### src/rtl/load_store_unit_pkg.sv
// Shared definitions for the load/store unit: funct3 width codes, memory
// ctrl encodings, FSM state type and the access legality rule.
package lsu_pkg;

    // RV32I load/store width and signedness codes
    localparam logic [2:0] FUNCT3_B  = 3'b000;
    localparam logic [2:0] FUNCT3_H  = 3'b001;
    localparam logic [2:0] FUNCT3_W  = 3'b010;
    localparam logic [2:0] FUNCT3_BU = 3'b100;
    localparam logic [2:0] FUNCT3_HU = 3'b101;

    // combined_memory ctrl encodings
    localparam logic [2:0] MEM_CTRL_BYTE = 3'b000;
    localparam logic [2:0] MEM_CTRL_HALF = 3'b001;
    localparam logic [2:0] MEM_CTRL_WORD = 3'b010;

    typedef enum logic [1:0] {
        IDLE   = 2'd0,
        ACCESS = 2'd1,
        RESP   = 2'd2
    } lsu_state_e;

    // An access is illegal for an unknown width code, a store with an
    // unsigned-load code, or an address not aligned to the access width.
    function automatic logic access_illegal(input logic       we,
                                            input logic [2:0] funct3,
                                            input logic [1:0] addr_lo);
        logic bad;
        bad = 1'b0;
        case (funct3)
            FUNCT3_B, FUNCT3_BU: bad = 1'b0;
            FUNCT3_H, FUNCT3_HU: bad = addr_lo[0];
            FUNCT3_W:            bad = (addr_lo != 2'b00);
            default:             bad = 1'b1;
        endcase
        if (we && funct3[2]) begin
            bad = 1'b1;
        end
        return bad;
    endfunction

endpackage

### src/rtl/load_store_unit_if.sv
// Request/response handshake and combined_memory port of the load/store unit.
interface load_store_unit_if #(
    parameter int WORD_SIZE = 32
);
    logic                 req_valid;
    logic                 req_ready;
    logic                 req_we;
    logic [2:0]           req_funct3;
    logic [WORD_SIZE-1:0] req_addr;
    logic [WORD_SIZE-1:0] req_wdata;

    logic                 resp_valid;
    logic                 resp_ready;
    logic [WORD_SIZE-1:0] resp_rdata;
    logic                 resp_err;

    logic                 mem_write_en;
    logic [WORD_SIZE-1:0] mem_addr;
    logic [WORD_SIZE-1:0] mem_write_data;
    logic [2:0]           mem_ctrl;
    logic [WORD_SIZE-1:0] mem_data;

    // Load/store unit side
    modport master (
        input  req_valid, req_we, req_funct3, req_addr, req_wdata,
        output req_ready,
        output resp_valid, resp_rdata, resp_err,
        input  resp_ready,
        output mem_write_en, mem_addr, mem_write_data, mem_ctrl,
        input  mem_data
    );

    // Pipeline stage and memory side
    modport slave (
        output req_valid, req_we, req_funct3, req_addr, req_wdata,
        input  req_ready,
        input  resp_valid, resp_rdata, resp_err,
        output resp_ready,
        input  mem_write_en, mem_addr, mem_write_data, mem_ctrl,
        output mem_data
    );

endinterface

### src/rtl/load_store_unit_load_extend.sv
// Combinational load-data extension: selects the low byte/halfword of a
// little-endian word and sign- or zero-extends it according to funct3.
module load_extend
    import lsu_pkg::*;
#(
    parameter int WORD_SIZE = 32
) (
    input  logic [WORD_SIZE-1:0] word,
    input  logic [2:0]           funct3,
    output logic [WORD_SIZE-1:0] result
);

    // Width/sign selection; word accesses and unknown codes pass through
    always_comb begin
        result = word;
        case (funct3)
            FUNCT3_B:  result = {{(WORD_SIZE-8){word[7]}}, word[7:0]};
            FUNCT3_BU: result = {{(WORD_SIZE-8){1'b0}}, word[7:0]};
            FUNCT3_H:  result = {{(WORD_SIZE-16){word[15]}}, word[15:0]};
            FUNCT3_HU: result = {{(WORD_SIZE-16){1'b0}}, word[15:0]};
            default:   result = word;
        endcase
    end

endmodule

### src/rtl/load_store_unit.sv
// Data-memory initiator: accepts one load/store at a time, validates it,
// performs a single-cycle access on combined_memory and holds the response
// until the consumer takes it.
module load_store_unit
    import lsu_pkg::*;
#(
    parameter int WORD_SIZE = 32
) (
    input  logic              clk,
    input  logic              rst_n,
    load_store_unit_if.master bus
);

    lsu_state_e           state_q, state_d;
    logic                 we_q, we_d;
    logic [2:0]           funct3_q, funct3_d;
    logic [WORD_SIZE-1:0] addr_q, addr_d;
    logic [WORD_SIZE-1:0] wdata_q, wdata_d;
    logic                 err_q, err_d;
    logic [WORD_SIZE-1:0] word_q, word_d;
    logic [WORD_SIZE-1:0] ext_data;

    load_extend #(
        .WORD_SIZE(WORD_SIZE)
    ) u_load_extend (
        .word  (word_q),
        .funct3(funct3_q),
        .result(ext_data)
    );

    // Next-state and capture logic; defaults hold every register
    always_comb begin
        state_d  = state_q;
        we_d     = we_q;
        funct3_d = funct3_q;
        addr_d   = addr_q;
        wdata_d  = wdata_q;
        err_d    = err_q;
        word_d   = word_q;
        case (state_q)
            IDLE: begin
                if (bus.req_valid) begin
                    we_d     = bus.req_we;
                    funct3_d = bus.req_funct3;
                    addr_d   = bus.req_addr;
                    wdata_d  = bus.req_wdata;
                    err_d    = access_illegal(bus.req_we, bus.req_funct3,
                                              bus.req_addr[1:0]);
                    // Cleared so stores and errors return zero data
                    word_d   = '0;
                    state_d  = err_d ? RESP : ACCESS;
                end
            end
            ACCESS: begin
                if (!we_q) begin
                    word_d = bus.mem_data;
                end
                state_d = RESP;
            end
            RESP: begin
                if (bus.resp_ready) begin
                    state_d = IDLE;
                end
            end
            default: state_d = IDLE;
        endcase
    end

    // State and captured request; reset clears everything asynchronously
    always_ff @(posedge clk or negedge rst_n) begin
        if (!rst_n) begin
            state_q  <= IDLE;
            we_q     <= 1'b0;
            funct3_q <= 3'b000;
            addr_q   <= '0;
            wdata_q  <= '0;
            err_q    <= 1'b0;
            word_q   <= '0;
        end else begin
            state_q  <= state_d;
            we_q     <= we_d;
            funct3_q <= funct3_d;
            addr_q   <= addr_d;
            wdata_q  <= wdata_d;
            err_q    <= err_d;
            word_q   <= word_d;
        end
    end

    // Outputs decoded from state so reset drops write enable immediately
    always_comb begin
        bus.req_ready      = (state_q == IDLE);
        bus.resp_valid     = (state_q == RESP);
        bus.resp_err       = (state_q == RESP) && err_q;
        bus.resp_rdata     = (state_q == RESP) ? ext_data : '0;
        bus.mem_write_en   = (state_q == ACCESS) && we_q;
        bus.mem_ctrl       = (state_q == ACCESS) ? {1'b0, funct3_q[1:0]}
                                                 : MEM_CTRL_WORD;
        bus.mem_addr       = addr_q;
        bus.mem_write_data = wdata_q;
    end

endmodule

### src/flat_wrapper.sv
// flat-port wrapper written by rule: the top's interface ports become plain ports
module load_store_unit_flat import lsu_pkg::*;
#(
    parameter int WORD_SIZE = 32
)
  (clk, rst_n, bus_req_valid, bus_req_we, bus_req_funct3, bus_req_addr, bus_req_wdata, bus_req_ready, bus_resp_valid, bus_resp_rdata, bus_resp_err, bus_resp_ready, bus_mem_write_en, bus_mem_addr, bus_mem_write_data, bus_mem_ctrl, bus_mem_data);
  load_store_unit_if #(.WORD_SIZE(WORD_SIZE)) bus_i ();
  input  logic clk;
  input  logic rst_n;
  input wire logic [$bits(bus_i.req_valid)-1:0] bus_req_valid;
  input wire logic [$bits(bus_i.req_we)-1:0] bus_req_we;
  input wire logic [$bits(bus_i.req_funct3)-1:0] bus_req_funct3;
  input wire logic [$bits(bus_i.req_addr)-1:0] bus_req_addr;
  input wire logic [$bits(bus_i.req_wdata)-1:0] bus_req_wdata;
  output wire logic [$bits(bus_i.req_ready)-1:0] bus_req_ready;
  output wire logic [$bits(bus_i.resp_valid)-1:0] bus_resp_valid;
  output wire logic [$bits(bus_i.resp_rdata)-1:0] bus_resp_rdata;
  output wire logic [$bits(bus_i.resp_err)-1:0] bus_resp_err;
  input wire logic [$bits(bus_i.resp_ready)-1:0] bus_resp_ready;
  output wire logic [$bits(bus_i.mem_write_en)-1:0] bus_mem_write_en;
  output wire logic [$bits(bus_i.mem_addr)-1:0] bus_mem_addr;
  output wire logic [$bits(bus_i.mem_write_data)-1:0] bus_mem_write_data;
  output wire logic [$bits(bus_i.mem_ctrl)-1:0] bus_mem_ctrl;
  input wire logic [$bits(bus_i.mem_data)-1:0] bus_mem_data;
  assign bus_i.req_valid = bus_req_valid;
  assign bus_i.req_we = bus_req_we;
  assign bus_i.req_funct3 = bus_req_funct3;
  assign bus_i.req_addr = bus_req_addr;
  assign bus_i.req_wdata = bus_req_wdata;
  assign bus_req_ready = bus_i.req_ready;
  assign bus_resp_valid = bus_i.resp_valid;
  assign bus_resp_rdata = bus_i.resp_rdata;
  assign bus_resp_err = bus_i.resp_err;
  assign bus_i.resp_ready = bus_resp_ready;
  assign bus_mem_write_en = bus_i.mem_write_en;
  assign bus_mem_addr = bus_i.mem_addr;
  assign bus_mem_write_data = bus_i.mem_write_data;
  assign bus_mem_ctrl = bus_i.mem_ctrl;
  assign bus_i.mem_data = bus_mem_data;
  load_store_unit #(.WORD_SIZE(WORD_SIZE)) u_core (.clk(clk), .rst_n(rst_n), .bus(bus_i));
endmodule
### config.mk
export PLATFORM = ihp-sg13g2
export DESIGN_NAME = load_store_unit_flat
export DESIGN_NICKNAME = d
export VERILOG_FILES = /design/src/rtl/load_store_unit_pkg.sv /design/src/rtl/load_store_unit_if.sv /design/src/rtl/load_store_unit_load_extend.sv /design/src/rtl/load_store_unit.sv /design/src/flat_wrapper.sv
export SDC_FILE = /design/constraint.sdc
export NUM_CORES = 1
export LEC_CHECK = 0
export BUFFER_PORTS_ARGS = -buffer_cell sg13g2_buf_2
export CORE_AREA = 25 25 162 165
export CTS_BUF_LIST = sg13g2_buf_8
export DETAILED_ROUTE_END_ITERATION = 6
export DIE_AREA = 0 0 187 190
export GPL_ROUTABILITY_DRIVEN = 0
export PLACE_DENSITY_LB_ADDON = 0.25
export SLEW_MARGIN = 10
export SYNTH_ARGS = -nofsm -noshare
export SYNTH_HDL_FRONTEND = slang
export SYNTH_SLANG_ARGS = --single-unit
### constraint.sdc
create_clock -name clk -period 1.74 [get_ports clk]
set_input_delay 0.174 -clock clk [delete_from_list [all_inputs] [get_ports clk]]
set_output_delay 0.174 -clock clk [all_outputs]
set_load 0.05 [all_outputs]
==> flow_summary.ini, run 1 <==
[run_status]
outcome = finished with violations
violations = max-fanout violations

[detailed_routing]
wl_metal4_um = 181
vias = 3389
wirelength_um = 19800
viasPerCell = 5.58
metal3_length_um = 9320
wire_per_inst_um = 32.7
drt_iter0_markers = 201
ant_nets = 0
dr.pass1.iters = 4
drc = 0
wl_metal2_um = 10300

[grt]
globalRoutemetal2Util = 0.173
use_metal3 = 0.127
grt_use_total = 0.0741
gr-total-overflow = 0
top_usage_layer = Metal2
grt_pass1_vias = 3862
grt_pass1_wl_um = 28700
antenna_found_initial = 0
grt_max_degree = 17
grtUsagemetal4 = 0

[timing]
worstMarginPinSlew_ns = 0.323
slew_headroom = 0.871
max_freq_mhz = 710
finalHoldViolCount = 0
setup_viol = 0
setup_tns_ns = 0
drv_fanout = 1
grt_setup_unrepaired = false
slew_violations = 0
finalClockSkew_ns = 0.00401
min_period_ns = 1.41
min_period_over_period = 0.810

[placement]
hpwl_um = 16700
io_buffers = 205
dp.cells = 581
placed_area_sq_um = 10200

[critical_path]
worstPathArrival_ns = 1.24
worstSetupStartpointType = flop
cp_max_fo = 8
endpoint_kind = output port
cp.required_ns = 1.57
critPathKind = reg -> out

[floorplan]
num_io_pins = 207
initial_core_util = 0.445
tap_cells = 0
core_area_sq_um = 18600
die-area_sq_um = 35500
die_w_um = 187
rows = 36
fp.dieH_um = 190

[clock_network]
cts_resized = 0
cts-root-buf = buf_8
cts_hold_buf = 0
clockBufferDepth = 2
htreeDepth = 4
clock_sinks = 103
cts_setup_buffers = 0
clkLatencyLatePin_ns = 0.23
cts_tree = built
cts_made_buffers = 17
path_clk_slew_ns = 0.03

[finish]
multi_input_area_sq_um = 2760
stdcell_area_sq_um = 10600
ff_latch_area_sq_um = 5050
drive_above_1_share = 0.386
num-fill-cells = 981
num_antenna_cells = 0
utilization = 0.571
nNetsFinal = 704
syn2layout_area_growth_pct = 28.4
final_cells = 607

[yosys]
syn_area_sq_um = 8260
yosysWarnings = 1
ys_seq_area_frac = 0.611
syn_avg_cell_area_sq_um = 23.8
yosysUniqueCellTypes = 26
ys_ff_latch = 103
synth_fp_nets = 451
synthCells = 347

[power_and_ir_drop]
powerDensity_nw_per_um2 = 743
p_leak_nw = 573
vdd_drop_max_uv = 14000
total_power_mw = 7.88

[min_path]
hp-class = in -> reg

[run]
cap_violations = 0
-- through the flow --
stage,hold slack (ns),setup WS [ns]
CTS,0.119,0.318
global placement,0.298,0.607
detailed placement,0.302,0.562
floorplan,0.271,0.654
finish,0.136,0.331
global route,0.113,0.193
-- final timing paths --
check | from | slack (ns) | to | cells past startpoint
worst min-delay path | bus_req_wdata[26] | 0.14 | u_core.bus.mem_write_data[26] | 2
worst max register to register | u_core.state_q[1] | 0.57 | u_core.bus.mem_write_data[6] | 5
worst min register to register | u_core.word_q[5] | 0.31 | u_core.word_q[5] | 1
max in group asynchronous | rst_n | 1.02 | u_core.bus.mem_addr[5] | 4
min in group asynchronous | rst_n | 0.16 | u_core.bus.mem_addr[22] | 1
worst max-delay path | u_core.state_q[0] | 0.33 | bus_mem_ctrl[1] | 6
-- cell usage after synthesis, drive strengths merged --
library cell / count / area (sq um)
o21ai: 9 / 81.6
buf: 29 / 421
inv: 4 / 23.6
nand2: 18 / 134
nor2: 6 / 47.2
a21o: 32 / 406
nor4: 2 / 21.8
tielo: 1 / 7.26
nor2b: 1 / 12.7
or4: 1 / 14.5
a21oi: 24 / 218
and2: 9 / 81.6
mux2: 70 / 1270
dfrbpq: 103 / 5050
a221oi: 1 / 14.5
or2: 1 / 9.07
a22oi: 1 / 10.8
nand2b: 3 / 32.7
and3: 32 / 406
-- cell type report --
| type | count | share of cell area |
|---|---|---|
| Tie cell | 1 | 0.000685 |
| Multi-Input combinational cell | 210 | 0.260 |
| Timing Repair Buffer | 263 | 0.218 |
| Clock inverter | 9 | 0.00462 |
| Sequential cell | 103 | 0.476 |
| Clock buffer | 17 | 0.0378 |
| Inverter | 4 | 0.00222 |
-- worst max-delay path, cell delays in order, from the launching register on --
cell,delay (ns)
dfrbpq_1,0.21
nor2b_2,0.17
buf_2,0.15
buf_1,0.12
buf_1,0.14
nand2b_1,0.07
buf_2,0.14
-- kinds of logic (layout without fill, tap and decap cells) --
kind of cell	count (synthesis)	count (layout)	synth area share
muxes	70	70	0.154
other	1	1	0.000879
and+or+nand+nor	73	73	0.0920
AOI/OAI and AO/OA	67	67	0.0885
buffers and inverters	33	293	0.0538
DFF	103	103	0.611
-- sequential cells by signal (all words and copies together) (netlist names) --
| register | count |
|---|---|
| u_core.we_q | 1 |
| u_core.bus.mem_write_data | 32 |
| u_core.bus.mem_addr | 32 |
| u_core.word_q | 32 |
| u_core.funct3_q | 3 |
| u_core.err_q | 1 |
| u_core.state_q | 2 |
-- cell usage in the layout (no fill, tap or decap), types with 2 or more instances in the layout --
| cell type | n |
|---|---|
| inv_1 | 12 |
| buf_2 | 210 |
| and2_1 | 9 |
| nor4_1 | 2 |
| a21oi_1 | 24 |
| dfrbpq_1 | 103 |
| a21o_1 | 32 |
| nand2_1 | 17 |
| nand2b_1 | 2 |
| buf_8 | 18 |
| mux2_1 | 70 |
| and3_1 | 32 |
| nor2_1 | 5 |
| buf_1 | 51 |
| o21ai_1 | 9 |
-- power by group --
part	total, mW	switching [mW]	internal, mW
clock network	1.28	0.553	0.727
registers	4.27	0.233	4.04
logic	2.33	1.51	0.822
total	7.88	2.29	5.59
-- layer usage --
layer | vias to the layer above | part of all wire
Metal1 | 1818 | -
Metal2 | 1547 | 0.52
Metal3 | 24 | 0.47
Metal4 | 0 | 0.0091
Metal5 | - | 0
No activity file was read; power rests on OpenSTA's default activity.
==> run 2: changes to the inputs <==
==> constraint.sdc (replaced) <==
create_clock -name clk -period 1.44 [get_ports clk]
set_input_delay 0.144 -clock clk [delete_from_list [all_inputs] [get_ports clk]]
set_output_delay 0.144 -clock clk [all_outputs]
set_load 0.05 [all_outputs]
==> run 2 against run 1 <==
Compared with the run above:
- clock skew barely moved
- clock-buffer cell count unchanged
- clock power is 21% higher
- first-iteration DRC count down 24%
- the flow still finishes with violations (max-fanout violations)
- utilization grew 0.088 points
- critical path depth is 1 lower
- sequential share of layout area decreased by 0.074 points
- final cell count unchanged
- highest routed layer is now Metal5
- sequential cell count did not move
- hold slack lost 0.030 ns
- die area is the same
==> flow_summary.ini, run 2 (synthesized netlist as in run 1, its figures left out) <==
[detailed_routing]
highest_layer = Metal5
viasPerCell = 5.58
wire_per_inst_um = 32.7
wl_metal2_um = 10400
wl_metal4_um = 58
metal3_length_um = 9380
wirelength_um = 19800
drt_iter0_markers = 153
ant_nets = 0
dr.pass1.iters = 4
drc = 0
vias = 3388

[critical_path]
r2r_cells = 5
worstPathArrival_ns = 1.15
critPathKind = reg -> out
endpoint_kind = output port
cp.required_ns = 1.30
worstSetupStartpointType = flop
cp_max_fo = 7

[placement]
hpwl_um = 16900
io_buffers = 205

[clock_network]
cts_made_buffers = 17
path_clk_slew_ns = 0.03
clock_sinks = 103
cts-root-buf = buf_8
htreeDepth = 4
cts_resized = 0
cts_setup_buffers = 0
cts_hold_buf = 0
cts_tree = built
clkLatencyLatePin_ns = 0.23
clockBufferDepth = 2

[floorplan]
die_w_um = 187
initial_core_util = 0.445
num_io_pins = 207
rows = 36
die-area_sq_um = 35500
core_area_sq_um = 18600
fp.dieH_um = 190
tap_cells = 0

[timing]
max_freq_mhz = 770
drv_fanout = 1
min_period_over_period = 0.902
setup_viol = 0
min_period_ns = 1.30
grt_setup_unrepaired = false
finalClockSkew_ns = 0.00408
slew_headroom = 0.894
holdWs_ns = 0.106
setup_tns_ns = 0
worstMarginPinSlew_ns = 0.265
finalHoldViolCount = 0
slew_violations = 0

[grt]
grt_max_degree = 17
grt_pass1_vias = 3853
gr-total-overflow = 0
grt_pass1_wl_um = 28700
grt_use_total = 0.0743
antenna_found_initial = 0

[run_status]
violations = max-fanout violations
outcome = finished with violations

[finish]
num-fill-cells = 997
nNetsFinal = 704
final_common_cell = buf_2
drive_above_1_share = 0.394
multi_input_area_sq_um = 2760
syn2layout_area_growth_pct = 28.6
ff_latch_area_sq_um = 5050
final_cell_mix = 212 x buf_2, 103 x dfrbpq_1, 70 x mux2_1
num_antenna_cells = 0

[min_path]
hp-class = in -> reg
min_path_cells = 2

[run]
cap_violations = 0

[power_and_ir_drop]
powerDensity_nw_per_um2 = 898
vdd_drop_max_uv = 8700
total_power_mw = 9.53
p_leak_nw = 565
-- run 2: cell count changes in the layout (fill, tap and decap cells not counted) --
| cell | delta |
|---|---|
| buf_4 | +4 |
| buf_8 | -1 |
| buf_2 | +2 |
| buf_1 | -5 |
-- run 2: final timing paths --
path,start,end,slack (ns)
setup / recovery,u_core.state_q[0],bus_mem_ctrl[1],0.14
hold / removal,bus_req_addr[23],u_core.bus.mem_addr[23],0.11
setup reg to reg,u_core.state_q[1],u_core.bus.mem_write_data[17],0.28
hold reg to reg,u_core.word_q[19],u_core.word_q[19],0.31
max in group asynchronous,rst_n,u_core.we_q,0.80
min in group asynchronous,rst_n,u_core.bus.mem_addr[16],0.16
-- run 2: cell type report --
class	count	area share
Multi-Input combinational cell	210	0.260
Inverter	4	0.00222
Clock inverter	9	0.00461
Sequential cell	103	0.475
Tie cell	1	0.000684
Timing Repair Buffer	263	0.219
Clock buffer	17	0.0378
-- run 2: worst max-delay path, cell delays in order (launching register included) --
cell	delay (ns)
dfrbpq_1	0.21
nor2b_2	0.19
buf_1	0.16
buf_1	0.15
nand2b_1	0.07
buf_2	0.14
-- run 2: through the flow --
stage	setup slack, ns	area (sq um)	std cells	util
6_report	0.141	10600	607	0.572
4_1_cts	0.121	10600	607	0.572
5_1_grt	0.0357	10600	607	0.572
3_5_place_dp	0.267	10200	581	0.548
2_1_floorplan	0.384	8260	347	-
3_3_place_gp	0.310	10200	581	0.548
-- run 2: power breakdown --
group / total, mW / internal (mW) / switching, mW
Clock: 1.55 / 0.879 / 0.674
Combinational: 2.82 / 1.00 / 1.82
Sequential: 5.16 / 4.88 / 0.284
-- run 2: per-layer routing --
| layer | vias to the layer above | track usage |
|---|---|---|
| Metal3 | 21 | 0.127 |
| Metal5 | - | 0 |
| Metal4 | 4 | 0 |
| Metal1 | 1820 | - |
| Metal2 | 1543 | 0.175 |
